File: src/rtl/fsm_div_driver.sv
// fsm_div_driver: initiator for the fsm_div operand protocol.
// Latches four 4-bit operands on start, sends them to the responder as
// single-cycle strobes in the order a, b, c, d (each followed by GAP_CYCLES
// idle cycles), then waits up to TIMEOUT cycles for the result strobe.
// Optional build macro: FSM_DIV_DRIVER_PRECHECK_EN -- when defined, a start
// with a==0 or b==0 completes at once with err=1 and sends no operands.
//
// Handshake: dut_valid_in is a one-cycle strobe with no back-pressure; the
// responder must take dut_d_in in every cycle dut_valid_in is high. Likewise
// dut_valid_out is a one-cycle strobe that is only honoured in WAIT and is
// dropped in every other state.
module fsm_div_driver #(
  parameter int GAP_CYCLES = 1,
  parameter int TIMEOUT    = 64
) (
  input  logic       clk,
  input  logic       reset,
  input  logic       start,
  input  logic [3:0] a,
  input  logic [3:0] b,
  input  logic [3:0] c,
  input  logic [3:0] d,
  output logic       busy,
  output logic       done,
  output logic [3:0] res,
  output logic       err,
  output logic       timeout,
  output logic [3:0] dut_d_in,
  output logic       dut_valid_in,
  input  logic [3:0] dut_d_out,
  input  logic       dut_valid_out,
  input  logic       dut_error_out,
  output logic [2:0] dbg_state
);

  typedef enum logic [2:0] {
    S_IDLE = 3'd0,
    S_SEND = 3'd1,
    S_GAP  = 3'd2,
    S_WAIT = 3'd3,
    S_DONE = 3'd4
  } state_t;

  // One counter serves both the GAP length and the WAIT budget.
  localparam int CNT_MAX = (GAP_CYCLES > TIMEOUT) ? GAP_CYCLES : TIMEOUT;
  localparam int CW      = $clog2(CNT_MAX + 1);
  localparam logic [CW-1:0] GAP_LAST  = CW'(GAP_CYCLES - 1);
  localparam logic [CW-1:0] WAIT_LAST = CW'(TIMEOUT - 1);

  state_t          state_q;
  logic [1:0]      idx_q;
  logic [1:0]      idx_d;
  logic [CW-1:0]   cnt_q;
  logic [CW-1:0]   cnt_d;
  logic [3:0]      op_q [4];
  logic            busy_q;
  logic            done_q;
  logic [3:0]      res_q;
  logic            err_q;
  logic            timeout_q;
  logic [3:0]      dut_d_in_q;
  logic            dut_valid_in_q;

  // Next operand index and next counter value used by the FSM below.
  always_comb begin
    idx_d = idx_q + 2'd1;
    cnt_d = cnt_q + 1'b1;
  end

  // Sequencer: all outputs are registered and reflect the state being entered.
  always_ff @(posedge clk) begin
    if (reset) begin
      state_q        <= S_IDLE;
      idx_q          <= 2'd0;
      cnt_q          <= '0;
      for (int i = 0; i < 4; i++) op_q[i] <= 4'd0;
      busy_q         <= 1'b0;
      done_q         <= 1'b0;
      res_q          <= 4'd0;
      err_q          <= 1'b0;
      timeout_q      <= 1'b0;
      dut_d_in_q     <= 4'd0;
      dut_valid_in_q <= 1'b0;
    end else begin
      // Strobes default low; only the transitions below raise them.
      done_q         <= 1'b0;
      dut_valid_in_q <= 1'b0;
      case (state_q)
        S_IDLE: begin
          if (start) begin
            op_q[0] <= a;
            op_q[1] <= b;
            op_q[2] <= c;
            op_q[3] <= d;
            idx_q   <= 2'd0;
            cnt_q   <= '0;
            busy_q  <= 1'b1;
`ifdef FSM_DIV_DRIVER_PRECHECK_EN
            if (a == 4'd0 || b == 4'd0) begin
              // Known-bad operands: report the error without touching fsm_div.
              state_q   <= S_DONE;
              done_q    <= 1'b1;
              res_q     <= 4'd0;
              err_q     <= 1'b1;
              timeout_q <= 1'b0;
            end else begin
              state_q        <= S_SEND;
              dut_valid_in_q <= 1'b1;
              dut_d_in_q     <= a;
            end
`else
            state_q        <= S_SEND;
            dut_valid_in_q <= 1'b1;
            dut_d_in_q     <= a;
`endif
          end
        end
        S_SEND: begin
          state_q <= S_GAP;
          cnt_q   <= '0;
        end
        S_GAP: begin
          if (cnt_q == GAP_LAST) begin
            cnt_q <= '0;
            if (idx_q == 2'd3) begin
              state_q <= S_WAIT;
            end else begin
              idx_q          <= idx_d;
              state_q        <= S_SEND;
              dut_valid_in_q <= 1'b1;
              dut_d_in_q     <= op_q[idx_d];
            end
          end else begin
            cnt_q <= cnt_d;
          end
        end
        S_WAIT: begin
          // A response on the last allowed cycle still wins over the timeout.
          if (dut_valid_out) begin
            state_q   <= S_DONE;
            done_q    <= 1'b1;
            res_q     <= dut_d_out;
            err_q     <= dut_error_out;
            timeout_q <= 1'b0;
          end else if (cnt_q == WAIT_LAST) begin
            state_q   <= S_DONE;
            done_q    <= 1'b1;
            res_q     <= 4'd0;
            err_q     <= 1'b1;
            timeout_q <= 1'b1;
          end else begin
            cnt_q <= cnt_d;
          end
        end
        S_DONE: begin
          state_q <= S_IDLE;
          busy_q  <= 1'b0;
        end
        default: begin
          state_q <= S_IDLE;
          busy_q  <= 1'b0;
        end
      endcase
    end
  end

  assign busy         = busy_q;
  assign done         = done_q;
  assign res          = res_q;
  assign err          = err_q;
  assign timeout      = timeout_q;
  assign dut_d_in     = dut_d_in_q;
  assign dut_valid_in = dut_valid_in_q;
  assign dbg_state    = state_q;

endmodule
File: config.mk
export PLATFORM = asap7
export DESIGN_NAME = fsm_div_driver
export DESIGN_NICKNAME = d
export VERILOG_FILES = /design/src/rtl/fsm_div_driver.sv
export SDC_FILE = /design/constraint.sdc
export NUM_CORES = 1
export LEC_CHECK = 0
export BUFFER_PORTS_ARGS = -buffer_cell BUFx2_ASAP7_75t_R
export CAP_MARGIN = 40
export CELL_PAD_IN_SITES_DETAIL_PLACEMENT = 1
export CELL_PAD_IN_SITES_GLOBAL_PLACEMENT = 2
export CORE_MARGIN = 1
export CORE_UTILIZATION = 39
export CORNER = TC
export CTS_CLUSTER_DIAMETER = 30
export CTS_CLUSTER_SIZE = 10
export DETAILED_ROUTE_END_ITERATION = 10
export GPL_TIMING_DRIVEN = 1
export HOLD_SLACK_MARGIN = 3.0
export PLACE_DENSITY = 0.87
export SLEW_MARGIN = 20
export SYNTH_ARGS = -nofsm -noshare
export SYNTH_HDL_FRONTEND = slang
export SYNTH_SLANG_ARGS = --single-unit
File: constraint.sdc
# times in ps, capacitances in fF
create_clock -name clk -period 705 [get_ports clk]
set_clock_uncertainty 5 [all_clocks]
set_input_delay 70.5 -clock clk [delete_from_list [all_inputs] [get_ports clk]]
set_output_delay 70.5 -clock clk [all_outputs]
set_load 0.5 [all_outputs]
==> results.md, run 1 <==
- Status: finished clean
- R2R setup slack: roughly 420 ps
- Startpoint types: flop
- Final Cycle Share: slightly above 40%
- Grt M3 use: a little under an eighth
- Worst Path Max Fanout: 8
- Pins Over Slew Limit: 0
- Maximum VDD drop: 968 uV
- Grt peak-use layer: M2
- Commonest non-fill, non-tap cell in the layout: BUFx2
- Most frequent cells in the layout: BUFx2, DFFHQNx1, INVx1
- CTS resizes: 0
- Multi-input combinational cell area: 13.9 um^2
- Tot Pwr: approximately 0.00015 W
- Syn-to-layout area delta: 16.9%
- FF-to-FF Start: dbg_state[1]$_SDFFE_PP0P_
- Vias in the first global route: slightly above 2000
- Cells after Synth: just over 200
- Final setup viols: 0
- CP Class: reg -> reg
- Cell total after placement: 300
- Unrepaired setup endpoints after global routing: no
- Non-Filler Instances: approximately 310
- WL/cell: approximately 1.8 um
- Power density cells: around 4600 nW/um^2
- Final hold vios: 0
- Max clock buf depth: 2
- R2r worst-path depth: 5
- Layout net count: between 200 and 300
- Minimum clock period: 289 ps
- GR Util M2: about 14%
- Core Area: 71.0 um^2
- Pre-CTS setup slack: roughly 380 ps
- H-tree lvl count: 2
- Final Worst Setup Slack: between 400 and 500 ps
- Mapped Nets: 231
- Syn Area/Cell: roughly 0.14 um^2
- TritonCTS clock tree: done
- TNS Setup: 0 ps
- Sequential fraction of the synthesis area: between 40% and 50%
- Final antenna-violating net count: 0
- Fillers: 503
- Number of DRC markers in iteration 0: 30
- Worst Hold Class: in -> reg
- Clk sinks: 41
- M4 global-route usage: 1.76%
- Starting Density: between 30 and 40%
- Vias/cell: between 6 and 7
- Final HPWL DP: 396 um
- Vias: roughly 2100
- Crit Reg-Reg Endpoint: cnt_q[5]$_SDFFE_PP0P_
- Wire length on M2: around 220 um
- Yosys cell types: 31
- CTS Hold Bufs: 0
- LEAKAGE: 26.8 nW
- CTS buffer count: 5
- Ratio of cells with drive above 1 in the final layout: approximately 41%
- Crit end category: flop
- Die X: between 10 and 15 um
- Overall Global Routing Usage: around 6.3%
- FP Rows: 31
- WL M3: ~240 um
- Mapped Area: roughly 28 um^2
- Post-synthesis register bit count: 41
- Pin count of the biggest net entering global routing: 38
- First-pass GRT wire length: 905 um
- Critical Path RT: 754 ps
- # IOs: about 40
- Crit path to: cnt_q[5]$_SDFFE_PP0P_
- Post-CTS setup buffers: 0
- CTS clk-pin slew, worst paths: approximately 38 ps
- Final Wtd Congestion: 0.526
- Slew HR: between 30% and 40%
- Die Area: ~110 um^2
- PortBufs: 40
- CTS root buffer: BUFx2
- Drt first pass iters: 3
- FF+latch area: about 12 um^2
- Fmax: 3.46 GHz
- Worst Setup SP: dbg_state[1]$_SDFFE_PP0P_
- Measured slew at the worst slew-check pin: between 200 and 250 ps
- Gr ovfl total: 0
- Routed Wire Length: between 500 and 600 um
- Chip height: about 11 um
- Data arrival, critical path: approximately 340 ps
- Cell area after layout: around 33 um^2
- DRC: 0
- Max cap viols: 0
- Yosys warns: 1
- Post-DP Area: between 30 and 40 um^2
- Clock Latency Late Sink: between 50 and 60 ps
- # diodes: 0
- Routed wire length on M4: approximately 40 um
[cell type report]
cell class                      instances  share of cell area (%)
Clock inverter                          1                   0.221
Inverter                               30                    4.32
Tap cell                               62                    5.47
Multi-Input combinational cell        124                    42.0
Timing Repair Buffer                   43                    10.2
Sequential cell                        41                    36.2
Clock buffer                            7                    1.68
[routing by layer]
metal | vias up | share of wire, %
M6 | 0 | 0
M2 | 1110 | 42
M4 | 30 | 7.2
M1 | 822 | -
M5 | 0 | 5.8
M7 | - | 0
M3 | 102 | 45
[per-stage QoR]
step	util [%]	hold WS (ps)
after detailed placement	45.7	54.5
after floorplan	-	51.9
after global placement	45.1	54.6
final	46.6	28.4
after CTS	46.6	26.3
after global routing	46.6	23.5
[critical path, stage by stage, from the launching register on]
cell,delay [ps]
DFFHQNx1,92
INVx4,23
AND4x2,49
AO211x2,42
NOR3x1,34
AO32x1,42
[sequential cells by signal, summed over array words and instances (netlist names)]
signal        cells
done              1
err               1
cnt_q             7
dut_valid_in      1
dbg_state         3
dut_d_in          4
timeout           1
busy              1
op_q             16
idx_q             2
res               4
[Yosys cell counts (all sizes together)]
cell | instances | area [um^2]
AND2 | 5 | 0.437
AND3 | 4 | 0.350
AND4 | 5 | 0.525
AND5 | 1 | 0.117
AO21 | 5 | 0.437
AO211 | 1 | 0.233
AO221 | 5 | 0.729
AO32 | 10 | 1.17
AOI211 | 2 | 0.350
AOI221 | 4 | 0.816
BUF | 11 | 1.02
DFFHQN | 41 | 12.0
INV | 30 | 1.43
NAND2 | 26 | 2.33
NOR2 | 3 | 0.262
NOR3 | 2 | 0.321
OA21 | 4 | 0.408
OA211 | 26 | 3.03
OA22 | 4 | 0.583
OA33 | 1 | 0.146
OAI21 | 4 | 0.467
OR2 | 4 | 0.350
OR3 | 5 | 0.437
OR4 | 2 | 0.204
XNOR2 | 1 | 0.160
[cells by family after synthesis]
kind of cell              share of synthesized area [%]
and+or+nand+nor                                    18.9
buffers and inverters                              8.66
DFF                                                42.3
AOI/OAI and AO/OA                                  29.6
xor gates and xnor gates                          0.567
[worst min path at each step]
stage / startpoint / end / slack [ps] / cells after the start
finish: dut_d_out[1] / res[1]$_SDFFE_PP0P_ / 28 / 2
global route: dut_d_out[1] / res[1]$_SDFFE_PP0P_ / 23 / 2
CTS: dut_d_out[1] / res[1]$_SDFFE_PP0P_ / 26 / 2
detailed placement: timeout$_SDFFE_PP0P_ / timeout$_SDFFE_PP0P_ / 55 / 1
global placement: timeout$_SDFFE_PP0P_ / timeout$_SDFFE_PP0P_ / 55 / 1
floorplan: timeout$_SDFFE_PP0P_ / timeout$_SDFFE_PP0P_ / 52 / 1
[report_power, final]
group          switching [W]  internal [W]
logic              0.0000169     0.0000192
registers         0.00000542     0.0000770
clock network      0.0000227     0.0000118
total              0.0000450      0.000108
Note: power is estimated with default switching activity, not from simulation.
==> run 2, diff against run 1 <==
CORE_UTILIZATION = 36   (was 39)
PLACE_DENSITY = 0.82   (was 0.87)
clock period = 290 ps   (was 705 ps; I/O delays follow)
==> results.md, run 2 (synthesis gave the netlist of run 1 again) <==
- Commonest non-fill, non-tap cell in the layout: BUFx2
- Overall Global Routing Usage: just over 6%
- Starting Density: approximately 37%
- LEAKAGE: 30.0 nW
- Crit path max-delay cell type: DFFHQNx1
- CTS buffer count: 5
- Power share of the clock group: between 20% and 30%
- Util after Layout: about 47%
- Wire length on M2: around 250 um
- Pins Over Slew Limit: 0
- Crit-path leading delay family: simple AND/OR/NAND/NOR gates
- Tot Pwr: between 0.0003 and 0.0004 W
- Core Area: ~76 um^2
- Psw: between 0.0001 and 0.00015 W
- Max clock buf depth: 2
- Number of DRC markers in iteration 0: 64
- Biggest regs: op_q (16), cnt_q (7)
- Fmax: ~3.6 GHz
- Status: finished clean
- Final antenna-violating net count: 0
- Ratio of cells with drive above 1 in the final layout: between 40 and 50%
- Final Wtd Congestion: between 0.5 and 0.6
- Die Area: 118 um^2
- CTS root buffer: BUFx2
- Comb power frac: approximately a quarter
- Sw Ratio: between 20% and 30%
- Startpoint types: flop
- Unrepaired setup endpoints after global routing: no
- Measured slew at the worst slew-check pin: approximately 130 ps
- Pre-CTS setup slack: between 15 and 20 ps
- Most frequent CP cell: NAND2x1
- TNS Setup: 0 ps
- Hold_ws: between 8 and 9 ps
- # IOs: 41
- FP Rows: 32
- Routed wire length on M4: between 30 and 40 um
- Power density cells: between 10000 and 15000 nW/um^2
- Vias/cell: between 6 and 7
- WL/cell: roughly 1.7 um
- Vias: between 2000 and 2500
- Syn-to-layout area delta: 26.4%
- First-pass GRT wire length: ~980 um
- Chip height: roughly 11 um
- Critical Path RT: ~330 ps
- CP Buf/Inv Count: 0
- Die X: around 11 um
- WL M3: approximately 260 um
- Final setup viols: 0
- H-tree lvl count: 2
- Top reg by flops: op_q
- Worst Path Max Fanout: 10
- Max reg flops: 16
- Worst Hold Class: in -> reg
- Seq pwr share: between 50 and 60%
- TritonCTS clock tree: done
- Final Worst Setup Slack: 12.2 ps
- Slew HR: about three fifths
- Clk sinks: slightly above 40
- CP Class: reg -> reg
- Drt first pass iters: 4
- Final HPWL DP: between 400 and 500 um
- Maximum VDD drop: around 2500 uV
- Data arrival, critical path: 314 ps
- Gr ovfl total: 0
- CTS clk-pin slew, worst paths: around 44 ps
- DRC: 0
- Clock Latency Late Sink: around 57 ps
- Post-CTS setup buffers: 0
- Pin count of the biggest net entering global routing: 33
- Crit end category: flop
- PortBufs: 40
- Layout net count: about 300
- Vias in the first global route: approximately 2200
- Most frequent cells in the layout: BUFx2, DFFHQNx1, INVx1
- Final Cycle Share: around 96%
- Minimum clock period: about 280 ps
- Crit path cell chain: AND2x2 > NAND2x1 > OA21x2 > NAND2x1 > AOI221x1
- Worst path max stage delay: roughly 87 ps
- Int Pwr: about 0.00027 W
- Max cap viols: 0
- Final hold vios: 0
- # diodes: 0
- Routed Wire Length: 571 um
## run 2: changes by cell type in the layout (fill, tap and decap cells not counted)
cell,change
BUFx3,+9
INVx5,+2
INVx3,-1
BUFx4f,-1
BUFx6f,-2
BUFx2,+26
BUFx10,+1
DFFHQNx2,+1
DFFHQNx1,-1
## run 2: worst reg2reg max path: cells and delay by family, from the launching register on
| kind | cells | stage delay (ps) |
|---|---|---|
| AOI/OAI and AO/OA | 2 | 65 |
| DFF | 1 | 87 |
| and+or+nand+nor | 3 | 107 |
## run 2: final timing paths
path	from	end	slack, ps	depth (start not counted)
setup / recovery	dbg_state[2]$_SDFFE_PP0P_	dut_d_in[3]$_SDFFE_PP0P_	12	5
hold / removal	b[0]	op_q[1][0]$_SDFFCE_PN0P_	8	3
setup reg to reg	dbg_state[2]$_SDFFE_PP0P_	dut_d_in[3]$_SDFFE_PP0P_	12	5
hold reg to reg	timeout$_SDFFE_PP0P_	timeout$_SDFFE_PP0P_	52	1
## run 2: metrics by stage
step	std cells	cell area [um^2]
6_report	344	35.7
5_1_grt	344	35.7
4_1_cts	344	35.7
3_5_place_dp	309	33.0
3_3_place_gp	309	33.0
2_1_floorplan	206	28.3
## run 2: power by group through the flow
stage | clock network [W] | registers (W) | logic (W)
6_report | 0.0000970 | 0.000199 | 0.0000943
5_1_grt | 0.000104 | 0.000201 | 0.000100
4_1_cts | 0.0000994 | 0.000199 | 0.0000949
3_5_place_dp | 0 | 0.000207 | 0.0000884
3_3_place_gp | 0 | 0.000207 | 0.0000881
2_1_floorplan | 0 | 0.000204 | 0.0000728
## run 2: area by class of cell
class / instances / area [um^2]
sequential: 41 / 12.0
tap: 64 / 1.87
inverter: 30 / 1.43
multi-input combinational: 124 / 13.9
clock inverter: 2 / 0.204
clock buffer: 6 / 0.569
fill: 535 / 40.3
timing repair buffer: 77 / 5.82
## run 2: timing repair
item                                    CTS  global route
hold buffers                             27             0
endpoints found under the hold margin    28             0
resized for setup                         0             1
endpoints found under the setup margin    0             7
## run 2: layer usage
metal / share of wire, % / vias to the layer above / track usage [%]
M2: 44 / 1126 / 14.3
M4: 5.8 / 30 / 1.87
M7: 0 / - / 0
M3: 46 / 77 / 11.9
M5: 4.2 / 0 / 2.33
M1: - / 890 / -
M6: 0 / 0 / 0
==> run 3, diff against run 2 <==
CELL_PAD_IN_SITES_DETAIL_PLACEMENT = default   (was 1)
CELL_PAD_IN_SITES_GLOBAL_PLACEMENT = default   (was 2)
CORE_UTILIZATION = 40   (was 36)
PLACE_DENSITY = 0.64   (was 0.82)
==> results.md, run 3 (synthesis gave the netlist of run 1 again) <==
- Status: finished clean
- Final Worst Setup Slack: between 9 and 10 ps
- Vias: around 2200
- Worst Path Max Fanout: 9
- Final antenna-violating net count: 0
- Clk sinks: 41
- Fillers: between 300 and 400
- Crit end category: flop
- Chip height: between 10 and 15 um
- # IOs: around 40
- Hold_ws: between 9 and 10 ps
- Commonest non-fill, non-tap cell in the layout: BUFx2
- Overall Global Routing Usage: roughly 6.5%
- Vias in the first global route: roughly 2100
- R2R setup slack: between 9 and 10 ps
- Seq pwr share: about 51%
- Post-DP Area: around 33 um^2
- Worst Hold Class: in -> reg
- First-pass GRT wire length: just over 900 um
- Crit Reg-Reg Endpoint: dut_d_in[1]$_SDFFE_PP0P_
- LEAKAGE: 30.0 nW
- Ratio of cells with drive above 1 in the final layout: between 40% and 50%
- CTS root buffer: BUFx2
- Power share of the clock group: about 25%
- Core Area: slightly below 70 um^2
- Number of DRC markers in iteration 0: 40
- Syn-to-layout area delta: 25.9%
- Int Pwr: ~0.00028 W
- WL/cell: ~1.6 um
- Worst Setup SP: dbg_state[1]$_SDFFE_PP0P_
- Startpoint types: flop
- CTS clk-pin slew, worst paths: slightly above 40 ps
- Max cap viols: 0
- Hold path depth: 3
- Routed Wire Length: ~550 um
- Final Wtd Congestion: 0.526
- Psw: 0.000113 W
- Data arrival, critical path: ~320 ps
- Critical Path RT: 326 ps
- R2r worst-path depth: 5
- Top reg by flops: op_q
- TritonCTS clock tree: done
- Sw Ratio: between 20% and 30%
- Slew HR: roughly 59%
- Wire length on M2: ~220 um
- Layout net count: between 300 and 400
- Routed wire length on M4: around 40 um
- Power density cells: between 10000 and 15000 nW/um^2
- H-tree lvl count: 2
- Post-CTS setup buffers: 0
- # diodes: 0
- Drt first pass iters: 4
- Comb power frac: roughly a quarter
- Unrepaired setup endpoints after global routing: no
- CP Class: reg -> reg
- Measured slew at the worst slew-check pin: roughly 130 ps
- Fmax: ~3.6 GHz
- Clock Latency Late Sink: about 55 ps
- Pins Over Slew Limit: 0
- Starting Density: approximately two fifths
- Biggest regs: op_q (16), cnt_q (7)
- Pre-CTS setup slack: around 13 ps
- Crit path to: dut_d_in[1]$_SDFFE_PP0P_
- FF-to-FF Start: dbg_state[1]$_SDFFE_PP0P_
- Final setup viols: 0
- TNS Setup: 0 ps
- Die Area: 108 um^2
- Gr ovfl total: 0
- Most frequent cells in the layout: BUFx2, DFFHQNx1, INVx1
- Maximum VDD drop: roughly 2700 uV
- Final hold vios: 0
- Max reg flops: 16
- Cell area after layout: about 36 um^2
- FP Rows: 30
- Vias/cell: approximately 6.5
- DRC: 0
- PortBufs: 40
- WL M3: ~250 um
- Die X: 10.4 um
- Final HPWL DP: ~390 um
- Minimum clock period: around 280 ps
- Max clock buf depth: 2
- Pin count of the biggest net entering global routing: 33
- CTS buffer count: 5
- Final Cycle Share: 96.9%
==> run 3: cell types whose count changed in the layout (fill, tap and decap cells not counted), sizes merged <==
cell and delta:
INV -1
==> run 3: stage by stage <==
stage / instances / total power (W) / utilization, %
finish: 339 / 0.000392 / 52.5
global route: 339 / 0.000404 / 52.5
CTS: 339 / 0.000395 / 52.5
detailed placement: 304 / 0.000296 / 48.4
global placement: 304 / 0.000295 / 48.4
floorplan: 206 / 0.000277 / -
==> run 3: final cells by class <==
class	instances	area [um^2]	share of cell area, %
Timing Repair Buffer	76	5.79	16.3
Sequential cell	41	12.0	33.6
Clock inverter	1	0.102	0.287
Tap cell	60	1.75	4.92
Multi-Input combinational cell	124	13.9	39.0
Inverter	30	1.43	4.01
Clock buffer	7	0.685	1.93
==> run 3: worst min-delay path by stage <==
stage,start,endpoint,slack (ps)
after floorplan,dut_d_out[0],res[0]$_SDFFE_PP0P_,35
after global placement,dut_d_out[3],res[3]$_SDFFE_PP0P_,52
after detailed placement,dut_d_out[0],res[0]$_SDFFE_PP0P_,52
after CTS,d[2],op_q[3][2]$_SDFFCE_PN0P_,8
after global routing,c[1],op_q[2][1]$_SDFFCE_PN0P_,6
final,d[2],op_q[3][2]$_SDFFCE_PN0P_,9
==> run 3: power groups by stage <==
stage / Sequential (W) / Clock, W / Combinational (W)
after floorplan: 0.000204 / 0 / 0.0000728
after global placement: 0.000207 / 0 / 0.0000885
after detailed placement: 0.000207 / 0 / 0.0000888
after CTS: 0.000199 / 0.000101 / 0.0000951
after global routing: 0.000200 / 0.000104 / 0.0000999
final: 0.000199 / 0.0000983 / 0.0000949
==> run 3: per-layer routing <==
metal	share of wire [%]	global-route usage, %
M5	5.9	3.27
M2	40	14.3
M3	46	12.3
M6	0	0
M4	7.3	1.85
M7	0	0
==> run 3: worst max-delay path, stage by stage, from the launching register on <==
cell and delay, ps:
DFFHQNx1 91, NAND2x2 19, OA33x2 38, OA211x2 49
OA211x2 47, AOI221x1 15
==> run 3: timing repair <==
item                                   CTS  global route
hold buffers                            27             0
setup endpoints to repair                0             2
endpoints found under the hold margin   28             0
gates resized for setup                  0             1
